**src/rtl/multicycle_control.sv**
```systemverilog
// multicycle_control: FETCH/DECODE/EXEC/MEM/WB sequencer with retire counter and trap.
// Optional memory-wait watchdog: define MULTICYCLE_CTRL_MEM_TIMEOUT_EN.  Rev 1.0
`default_nettype none

module multicycle_control #(
  parameter int ALU_OP_W       = 2,
  parameter int RETIRE_W       = 32,
  parameter int TIMEOUT_W      = 4,
  parameter int TIMEOUT_CYCLES = 15
) (
  input  logic                clk,
  input  logic                rst,
  input  logic [6:0]          opcode,
  input  logic                mem_ready,
  input  logic                alu_zero,
  output logic                MemRead,
  output logic                MemWrite,
  output logic                i_or_d,
  output logic                ir_write,
  output logic                pc_write,
  output logic [1:0]          pc_src,
  output logic                branch,
  output logic                RegWrite,
  output logic [1:0]          MemtoReg,
  output logic                alu_src,
  output logic [ALU_OP_W-1:0] alu_op,
  output logic                trap,
  output logic [RETIRE_W-1:0] retired
);

  localparam logic [6:0] OP_R    = 7'b0110011;
  localparam logic [6:0] OP_IALU = 7'b0010011;
  localparam logic [6:0] OP_LD   = 7'b0000011;
  localparam logic [6:0] OP_ST   = 7'b0100011;
  localparam logic [6:0] OP_BR   = 7'b1100011;
  localparam logic [6:0] OP_JAL  = 7'b1101111;
  localparam logic [6:0] OP_JALR = 7'b1100111;

  typedef enum logic [2:0] {
    S_FETCH  = 3'd0,
    S_DECODE = 3'd1,
    S_EXEC   = 3'd2,
    S_MEM    = 3'd3,
    S_WB     = 3'd4,
    S_TRAP   = 3'd5
  } state_t;

  state_t              state;
  state_t              state_next;
  logic [6:0]          opcode_q;
  logic [RETIRE_W-1:0] retired_q;
  logic [1:0]          alu_op_lo;
  logic                wd_expired;
  logic                is_legal;

  if (ALU_OP_W < 2 || TIMEOUT_CYCLES >= 2**TIMEOUT_W) begin : g_param_check
    $error("multicycle_control: illegal ALU_OP_W / TIMEOUT_CYCLES setting");
  end

  always_comb begin
    is_legal = 1'b0;
    case (opcode)
      OP_R, OP_IALU, OP_LD, OP_ST, OP_BR, OP_JAL, OP_JALR: is_legal = 1'b1;
      default:                                             is_legal = 1'b0;
    endcase
  end

`ifdef MULTICYCLE_CTRL_MEM_TIMEOUT_EN
  logic [TIMEOUT_W-1:0] watchdog;

  assign wd_expired = (watchdog == TIMEOUT_W'(TIMEOUT_CYCLES));

  // Restart the count on every fresh entry into a memory-wait state.
  always_ff @(posedge clk) begin
    if (rst) begin
      watchdog <= '0;
    end else if ((state_next == S_FETCH || state_next == S_MEM) && state_next != state) begin
      watchdog <= '0;
    end else if ((state == S_FETCH || state == S_MEM) && !mem_ready) begin
      watchdog <= watchdog + 1'b1;
    end
  end
`else
  assign wd_expired = 1'b0;
`endif

  always_ff @(posedge clk) begin
    if (rst) begin
      state     <= S_FETCH;
      opcode_q  <= '0;
      retired_q <= '0;
    end else begin
      state <= state_next;
      if (state == S_DECODE) begin
        opcode_q <= opcode;
      end
      if (state_next == S_FETCH && state != S_FETCH) begin
        retired_q <= retired_q + 1'b1;
      end
    end
  end

  assign retired = rst ? '0 : retired_q;

  always_comb begin
    state_next = state;
    MemRead    = 1'b0;
    MemWrite   = 1'b0;
    i_or_d     = 1'b0;
    ir_write   = 1'b0;
    pc_write   = 1'b0;
    pc_src     = 2'b00;
    branch     = 1'b0;
    RegWrite   = 1'b0;
    MemtoReg   = 2'b00;
    alu_src    = 1'b0;
    alu_op_lo  = 2'b00;
    trap       = 1'b0;
    alu_op     = '0;

    case (state)
      S_FETCH: begin
        MemRead = 1'b1;
        if (mem_ready) begin
          ir_write   = 1'b1;
          pc_write   = 1'b1;
          state_next = S_DECODE;
        end else if (wd_expired) begin
          state_next = S_TRAP;
        end
      end
      S_DECODE: begin
        state_next = is_legal ? S_EXEC : S_TRAP;
      end
      S_EXEC: begin
        case (opcode_q)
          OP_R: begin
            alu_op_lo  = 2'b10;
            state_next = S_WB;
          end
          OP_IALU: begin
            alu_src    = 1'b1;
            alu_op_lo  = 2'b11;
            state_next = S_WB;
          end
          OP_LD, OP_ST: begin
            alu_src    = 1'b1;
            state_next = S_MEM;
          end
          OP_BR: begin
            branch     = 1'b1;
            alu_op_lo  = 2'b01;
            pc_write   = alu_zero;
            pc_src     = 2'b01;
            state_next = S_FETCH;
          end
          OP_JAL: begin
            pc_write   = 1'b1;
            pc_src     = 2'b01;
            state_next = S_WB;
          end
          OP_JALR: begin
            alu_src    = 1'b1;
            pc_write   = 1'b1;
            pc_src     = 2'b10;
            state_next = S_WB;
          end
          default: state_next = S_TRAP;
        endcase
      end
      S_MEM: begin
        i_or_d   = 1'b1;
        MemRead  = (opcode_q == OP_LD);
        MemWrite = (opcode_q == OP_ST);
        if (mem_ready) begin
          state_next = (opcode_q == OP_LD) ? S_WB : S_FETCH;
        end else if (wd_expired) begin
          state_next = S_TRAP;
        end
      end
      S_WB: begin
        RegWrite = 1'b1;
        if (opcode_q == OP_LD) begin
          MemtoReg = 2'b01;
        end else if (opcode_q == OP_JAL || opcode_q == OP_JALR) begin
          MemtoReg = 2'b10;
        end
        state_next = S_FETCH;
      end
      S_TRAP: begin
        trap = 1'b1;
      end
      default: state_next = S_FETCH;
    endcase

    // Reset dominates every strobe, including a request already in flight.
    if (rst) begin
      MemRead   = 1'b0;
      MemWrite  = 1'b0;
      i_or_d    = 1'b0;
      ir_write  = 1'b0;
      pc_write  = 1'b0;
      pc_src    = 2'b00;
      branch    = 1'b0;
      RegWrite  = 1'b0;
      MemtoReg  = 2'b00;
      alu_src   = 1'b0;
      alu_op_lo = 2'b00;
      trap      = 1'b0;
    end
    alu_op[1:0] = alu_op_lo;
  end

endmodule

`default_nettype wire

```
**config.mk**
```make
export PLATFORM = asap7
export DESIGN_NAME = multicycle_control
export DESIGN_NICKNAME = d
export VERILOG_FILES = /design/src/rtl/multicycle_control.sv
export SDC_FILE = /design/constraint.sdc
export NUM_CORES = 1
export LEC_CHECK = 0
export ABC_AREA = 1
export BUFFER_PORTS_ARGS = -buffer_cell BUFx2_ASAP7_75t_R
export CORE_ASPECT_RATIO = 1.4
export CORE_UTILIZATION = 40
export CORNER = TC
export DETAILED_ROUTE_END_ITERATION = 12
export SLEW_MARGIN = 20
export SYNTH_ARGS = -nofsm -noshare
export SYNTH_HDL_FRONTEND = slang
export SYNTH_SLANG_ARGS = --single-unit
```
**constraint.sdc**
```tcl
# times in ps, capacitances in fF
create_clock -name clk -period 310 [get_ports clk]
set_input_delay 46.5 -clock clk [delete_from_list [all_inputs] [get_ports clk]]
set_output_delay 46.5 -clock clk [all_outputs]
set_load 1 [all_outputs]
```
Word level (Yosys, flattened, before mapping) --
Index checks and enable logic that the tools add are counted.
Word-level totals: flip-flop bits (word level) 42, bits of input ports 11, logic and storage cells 74, output and inout bits 47
Cells by class: mux-type cells 40, add/sub/neg operators 1, reduce and logical (&&, ||, !) cells 11, equal/unequal tests 19
Operators by type and width (number):
- equality test 7 bit, second input constant | 6
- adder 32 x 1 -> 32 bit, second input constant | 1
- two-way mux 32 bit | 1
- equality test 7 x 6 -> 1 bit, second input constant | 4
- two-way mux 1 bit | 20
- two-way mux 2 bit | 8
- case mux 3 bit (5 select lines) | 1
- equality test 7 x 2 -> 1 bit, second input constant | 2
- equality test 7 x 5 -> 1 bit, second input constant | 2
- two-way mux 3 bit | 4
- case mux 3 bit (3 select lines) | 1
- OR reduction 4 bit | 2
- OR reduction 7 bit | 1
- equality test 3 x 2 -> 1 bit, second input constant | 2
- equality test 3 bit, second input constant | 2
- zero test 3 bit | 2
- case mux 1 bit (2 select lines) | 3
- case mux 2 bit (3 select lines) | 1
- OR reduction 2 bit | 3
- case mux 2 bit (2 select lines) | 1
- equality test 3 x 1 -> 1 bit, second input constant | 1
- nonzero test 3 bit | 1
- logical AND 1 bit | 1
- logical OR 1 bit | 1

Logic depth before layout (Yosys ltp) --
Gate-level depths: netlist of the first run.
depth in word-level cells 7, depth in mapped cells 11, depth with buffers taken out 10

Worst setup path after synthesis of the first run --
OpenSTA, ideal clock, no wires.
path type register to register, start point register retired_q[0], end point register retired_q[26], arrival time 267.2 ps, cell stages (with the launch flop) 9, slack 21.3 ps, clock period less this slack 288.7 ps, buffers on the path 0, data required time 288.5 ps, library setup time 21.5 ps, cells stage by stage DFFHQNx1 NOR2x2 NAND2x2 NOR2x2 NAND3x1 NOR2x1 XOR2x2 NAND2x1 AOI21x1
Between the ends: longest elaborated chain between the ends 1
RTL lines:
- start, declared | RTL line 51 | logic [RETIRE_W-1:0] retired_q;
- start signal, assigned | RTL line 98 | retired_q <= retired_q + 1'b1;
- adder 32 x 1 -> 32 bit | RTL line 98
Every way passes these cells. A chain may end at the register's enable or synchronous reset.

Worst setup path in the final report of the first run --
start point register state[2], end point output MemtoReg[0]
Between the ends: longest elaborated chain between the ends 3
RTL lines:
- start, declared | RTL line 48 | state_t state;
- start signal, assigned | RTL line 93 | state <= state_next;
- equality test 3 bit | RTL line 121 | case (state)
- two-way mux 2 bit | RTL line 121
- two-way mux 2 bit | RTL line 197 | if (rst) begin
- end, declared | RTL line 24 | output logic [1:0] MemtoReg,
Every way passes these cells.

==> flow_summary_export.csv, run 1 <==
group,metric,value,unit
detailed_routing,avgViaCountPerCell,6.003,
power,p_switching,0.1133,mW
timing,final.setup_skew,3.444,ps
synthesis,syn-cell-area,48.01,um^2
synthesis,syn_inst,406,
synthesis,synth.avg_cell_area,0.1183,um^2
timing,whs,5.899,ps
timing,min_period,316.1,ps
detailed_routing,drcViolationCount,0,
detailed_routing,drtAntennaViolNets,0,
clocking,clk_pin_slew,24,ps
power,clkPwrFrac,0.244,
timing,period_share,1.020,
critical_path,critical_path_class,"reg2out",
cells_and_area,final_core_util,0.5061,
cells_and_area,diodes,0,
floorplan,core,116.5,um^2
cells_and_area,finalNetCount,499,
floorplan,die_height,14.96,um
global_routing,grt_pass1_vias,3468,
floorplan,start_util,0.4121,
synthesis,synth_compound_area_frac,0.1743,
detailed_routing,vias,3488,
critical_path,cp-end-kind,"output pin",
clocking,cts_inserted_buffers,5,
synthesis,yosysTopAreaCell,"DFFHQNx1",
detailed_routing,wirelength,963,um
power,irDropWorstVdd,1.805,mV
status,status,"finished, violations left",
job,cap_violations,0,
placement,place_inst,553,
timing,finalHoldViolations,0,
synthesis,async_flop_share,0,
synthesis,synth_fa_ha_area_frac,0,
critical_path,startpoint_type,"flip-flop",
synthesis,yosysWarningCount,1,
timing,setup_ws,-6.116,ps
detailed_routing,m2_length,327,um
power,p_int,0.2416,mW
timing,final_max_slew_viol_count,0,
clocking,worstSkewPairLatency,57,ps
critical_path,cp_max_fo,6,
global_routing,grt_pass1_wl,1554,um
placement,globalplace.congestion,0.5500,
placement,io_buffers,57,
clocking,clockRootBuffer,"BUFx4",
detailed_routing,post_drt_wl_per_cell,1.657,um
hold_path,min_from,"rst",
power,p_per_area,6019,nW/um^2
clocking,htree_levels,2,
synthesis,synth_fp_nets,417,
cells_and_area,fin_cells,581,
timing,slew_headroom,0.7079,
power,seq_power_share,0.483,
detailed_routing,wl_m4,71,um
synthesis,yosysSeqAreaShare,0.2551,
placement,placed_cell_area,54.76,um^2
critical_path,r2r_start,"opcode_q[4]",
detailed_routing,dr.pass1.iters,4,
floorplan,io_pins,58,
power,sw_frac_of_total,0.3192,
floorplan,rows,47,
detailed_routing,route.m3.wl,540,um
critical_path,worstSetupStartpoint,"state[2]",
clocking,cts.sinks,42,
timing,setup_viol,3,
synthesis,synthTopCellsByCount,"NOR2x1 (74), NAND2x1 (54), DFFHQNx1 (42), INVx1 (42), AOI21x1 (39)",
synthesis,synth_comb_area_leader,"simple AND/OR/NAND/NOR gates",
status,failed_checks,"setup timing",
timing,fmax,3.163,GHz
synthesis,ys_ff_latch,42,
placement,dpl.hpwl,713.9,um
synthesis,synthMostInstantiatedCell,"NOR2x1",
synthesis,synth_top_flop_cell,"DFFHQNx1",
synthesis,yosysUniqueCellTypes,29,
hold_path,hp-class,"in2reg",
global_routing,grt_overflow_total,0,
timing,rsz0062_at_grt,"true",
power,combPwrFrac,0.273,
detailed_routing,initialDrtViolationCount,37,
critical_path,worstPathArrival,270,ps
power,p_leak,55.88,nW
synthesis,synth.area.top_cells,"DFFHQNx1 (26%), NOR2x1 (13%), NAND2x1 (9.8%), AOI21x1 (9.5%), XOR2x2 (5.7%)",
global_routing,grt_max_degree,57,
synthesis,synth_xor_area_frac,0.07045,
floorplan,die_x,11.26,um
cells_and_area,fin_area,58.96,um^2
clocking,cts_tree,"built",
global_routing,track_usage,0.07130,
clocking,clk_path_buf_depth,2,
floorplan,dieArea,168.5,um^2
timing,tightest_slew,93.47,ps
synthesis,yosys.area_share.simple,0.4176,
cells_and_area,drive_gt1_frac,0.3552,
synthesis,netlist.area_leader.share,0.2551,
critical_path,critPathRequiredTime,264,ps
cells_and_area,syn_to_final_growth,22.81,%
placed cells by master, fill, tap and decap left out, types with 2 or more instances in the layout:
cell type,n
NOR2x1,73
OR4x1,3
NAND2x2,9
AND3x1,15
AND2x4,2
AO221x1,2
DFFHQNx1,40
AND4x1,6
NAND3x1,11
AND2x2,9
NOR2x2,9
OA211x2,7
XNOR2x2,3
NAND3x2,2
OR3x1,2
NOR3x1,2
BUFx6f,3
AND3x4,4
BUFx12f,3
BUFx4f,2
INVx3,2
INVx1,41
BUFx2,50
AOI21x1,39
NAND2x1,52
OAI21x1,12
AND3x2,2
BUFx3,37
AO21x1,15
BUFx4,5
INVx2,3
XOR2x2,17
DFFHQNx2,2
area by class of cell:
cell class,count,area [um^2]
Inverter,46,2.114
Multi-Input combinational cell,298,32.78
Timing Repair Buffer,95,8.427
Fill cell,662,57.53
Tap cell,94,2.741
Clock buffer,6,0.6269
Sequential cell,42,12.28
state kept, by name, indices dropped and copies added, names as in the netlist:
register,count
state,3
opcode_q,7
retired_q,32
through the flow:
step / setup TNS, ps / power [mW] / setup WS, ps
floorplan: 0 / 0.2455 / 21.31
global placement: 0 / 0.2566 / 18.07
detailed placement: 0 / 0.2569 / 18.05
CTS: -23.16 / 0.3467 / -6.550
global route: -62.31 / 0.3664 / -17.43
finish: -16.24 / 0.3549 / -6.116
worst max-delay path, stage by stage (launching register included):
cell      delay (ps)
DFFHQNx2          81
BUFx3             30
INVx3              7
AND4x1            39
AND4x1            35
BUFx3             19
logic make-up after synthesis:
logic type                Yosys count
DFF                                42
xor gates and xnor gates           21
and+or+nand+nor                   202
buffers and inverters              66
AOI/OAI and AO/OA                  75
final timing paths:
path / endpoint / slack (ps) / cells after the start
worst max-delay path: MemtoReg[0] / -6 / 5
worst min-delay path: state[0] / 6 / 2
worst max register to register: retired_q[1] / 9 / 11
worst min register to register: retired_q[21] / 75 / 3
repair_timing:
action                                  CTS  global route
hold buffers                              0             0
gates resized for setup                  14            19
cloned                                    0             0
setup buffers                            14             8
pin swaps                                 5             9
endpoints found under the setup margin    9            33
power by group through the flow:
stage | clock network (mW) | registers [mW] | logic, mW
final | 0.0866 | 0.172 | 0.0967
after global routing | 0.0934 | 0.172 | 0.101
after CTS | 0.0891 | 0.171 | 0.0862
after detailed placement | 0 | 0.179 | 0.0776
after global placement | 0 | 0.179 | 0.0772
after floorplan | 0 | 0.179 | 0.0669
routing by layer:
layer	share of wire	track usage
M2	0.34	0.1378
M3	0.56	0.1614
M4	0.074	0.02403
M5	0.024	0.01859
M6	0	0
M7	0	0
Power figures use the tool's default switching activity.
==> run 2: changes to the inputs <==
--- a/config.mk
+++ b/config.mk
@@ -10,7 +10,9 @@
 export CORE_ASPECT_RATIO = 1.4
 export CORE_UTILIZATION = 40
 export CORNER = TC
+export CTS_BUF_LIST = BUFx16f_ASAP7_75t_R
 export DETAILED_ROUTE_END_ITERATION = 12
+export GPL_TIMING_DRIVEN = 0
 export SLEW_MARGIN = 20
 export SYNTH_ARGS = -nofsm -noshare
 export SYNTH_HDL_FRONTEND = slang
==> run 2 against run 1 <==
  * The run now ends clean
  * Wire length rose by 5.4%
  * Final cell count is 0.69% lower
  * Sequential power about the same
  * Sequential share of layout area is 0.27 points higher
  * Clock-buffer cell count is 1 lower
  * Via count decreased by 1.1%
  * Critical path depth grew 1
  * Sequential cell count is the same
  * Clock skew decreased by 0.77 ps
  * Fmax grew 4.5%
  * Power is 24% higher
  * Critical path type unchanged
  * Largest cell class unchanged
  * Largest power group is now the clock network
==> flow_summary_export.csv, run 2 (same netlist as run 1, synthesis figures left out) <==
group,metric,value,unit
floorplan,start_util,0.4121,
clocking,clockRootBuffer,"BUFx16f",
detailed_routing,post_drt_wl_per_cell,1.759,um
detailed_routing,drcViolationCount,0,
detailed_routing,m2_length,377,um
power,p_leak,53.62,nW
floorplan,rows,47,
clocking,clk_pin_slew,11,ps
detailed_routing,wirelength,1015,um
floorplan,die_height,14.96,um
clocking,clk_path_buf_depth,2,
timing,period_share,0.9756,
critical_path,path_cells,"NAND3x1 > INVx1 > OAI21x1 > NOR2x1 > AO221x1 > BUFx2",
timing,whs,50.39,ps
critical_path,startpoint_type,"flip-flop",
cells_and_area,final_core_util,0.5008,
floorplan,die_x,11.26,um
global_routing,grt_pass1_wl,1601,um
detailed_routing,route.m3.wl,552,um
clocking,htree_levels,2,
global_routing,grt_max_degree,13,
critical_path,crit_slowest_cell,"DFFHQNx2",
timing,setup_viol,0,
critical_path,critical_path_class,"reg2out",
timing,tns,0,ps
placement,io_buffers,56,
detailed_routing,avgViaCountPerCell,5.977,
timing,final.setup_skew,2.672,ps
detailed_routing,wl_m4,59,um
detailed_routing,drtAntennaViolNets,0,
detailed_routing,vias,3449,
floorplan,core,116.5,um^2
cells_and_area,reg_top3,"retired_q (32), opcode_q (7), state (3)",
placement,globalplace.congestion,0.5553,
timing,slew_headroom,0.7759,
cells_and_area,syn_to_final_growth,21.50,%
cells_and_area,layout_common_cells,"NOR2x1 (74), BUFx2 (68), NAND2x1 (54)",
clocking,cts.sinks,42,
floorplan,dieArea,168.5,um^2
clocking,cts_hold_repair.buffers,0,
critical_path,cp_top_family,"flip-flops",
detailed_routing,initialDrtViolationCount,46,
power,irDropWorstVdd,2.959,mV
cells_and_area,diodes,0,
timing,final_max_slew_viol_count,0,
clocking,worstSkewPairLatency,41,ps
power,p_per_area,7558,nW/um^2
cells_and_area,finalNetCount,493,
timing,min_period,302.4,ps
critical_path,cp_max_fo,4,
hold_path,hp-class,"in2reg",
cells_and_area,regMostFlops,"retired_q",
global_routing,grt_overflow_total,0,
critical_path,path_buf_inv,2,
floorplan,io_pins,58,
status,status,"complete, no violations",
timing,tightest_slew,71.72,ps
global_routing,grt_pass1_vias,3316,
placement,dpl.hpwl,798.1,um
clocking,cts_tree,"built",
timing,finalHoldViolations,0,
global_routing,track_usage,0.07463,
clocking,cts_inserted_buffers,5,
critical_path,worstPathArrival,256,ps
job,cap_violations,0,
cells_and_area,final_common_cell,"NOR2x1",
cells_and_area,largest_reg_flops,32,
critical_path,cp-end-kind,"output pin",
critical_path,critPathRequiredTime,264,ps
cells_and_area,drive_gt1_frac,0.3416,
timing,fmax,3.306,GHz
detailed_routing,dr.pass1.iters,3,
power,power,0.4409,mW
critical_path,critical-path-max-stage-delay,73,ps
-- run 2: cell count changes in the layout (fill, tap and decap cells not counted), sizes merged --
cell,previous run,this run
INV,46,49
BUF,101,94
-- run 2: worst paths after layout --
| check | from | to | slack, ps | cells after the start |
|---|---|---|---|---|
| max | opcode_q[4] | alu_src | 8 | 6 |
| min | rst | retired_q[1] | 50 | 4 |
| max reg2reg | opcode_q[4] | retired_q[17] | 15 | 9 |
| min reg2reg | retired_q[12] | retired_q[12] | 76 | 3 |
-- run 2: worst reg2reg max path, delay by kind of cell, from the launching register on --
family | cells | stage delay, ps
flops | 1 | 73
compound gates | 3 | 67
buf+inv | 2 | 56
simple gates | 4 | 84
-- run 2: timing repair --
| action | in CTS | in global routing |
|---|---|---|
| resized for setup | 4 | 7 |
| gates cloned | 0 | 0 |
| setup buffers | 6 | 7 |
| pin swaps | 3 | 5 |
| endpoints found under the setup margin | 5 | 7 |
-- run 2: power by group --
part / switching (mW) / leakage, nW / total [mW] / internal, mW
clock network: 0.0659 / 2.69 / 0.179 / 0.113
registers: 0.00528 / 9.46 / 0.175 / 0.170
logic: 0.0550 / 41.5 / 0.0867 / 0.0316
-- run 2: per-stage QoR --
stage          setup slack [ps]  cell area [um^2]  cells
2_1_floorplan             21.31             48.01    406
6_report                  7.555             58.33    577
3_3_place_gp              1.432             54.84    556
4_1_cts                  0.9745             57.30    570
3_5_place_dp             -2.178             54.84    556
5_1_grt                 -0.5434             58.33    577
-- run 2: cell type report --
| cell class | count | area [um^2] |
|---|---|---|
| well taps | 94 | 2.741 |
| repair buffers | 69 | 5.220 |
| inverters | 46 | 2.070 |
| plain buffers | 20 | 1.895 |
| fillers | 668 | 58.16 |
| flip-flops and latches | 42 | 12.31 |
| clock buffers | 5 | 1.604 |
| clock inverters | 3 | 0.1604 |
| multi-input cells | 298 | 32.34 |
-- run 2: layer usage --
layer,GRT usage,up-vias,share of wire
M5,0.02100,0,0.026
M2,0.1518,1854,0.37
M3,0.1661,123,0.54
M7,0,-,0
M4,0.01917,31,0.058
M1,-,1441,-
M6,0,0,0
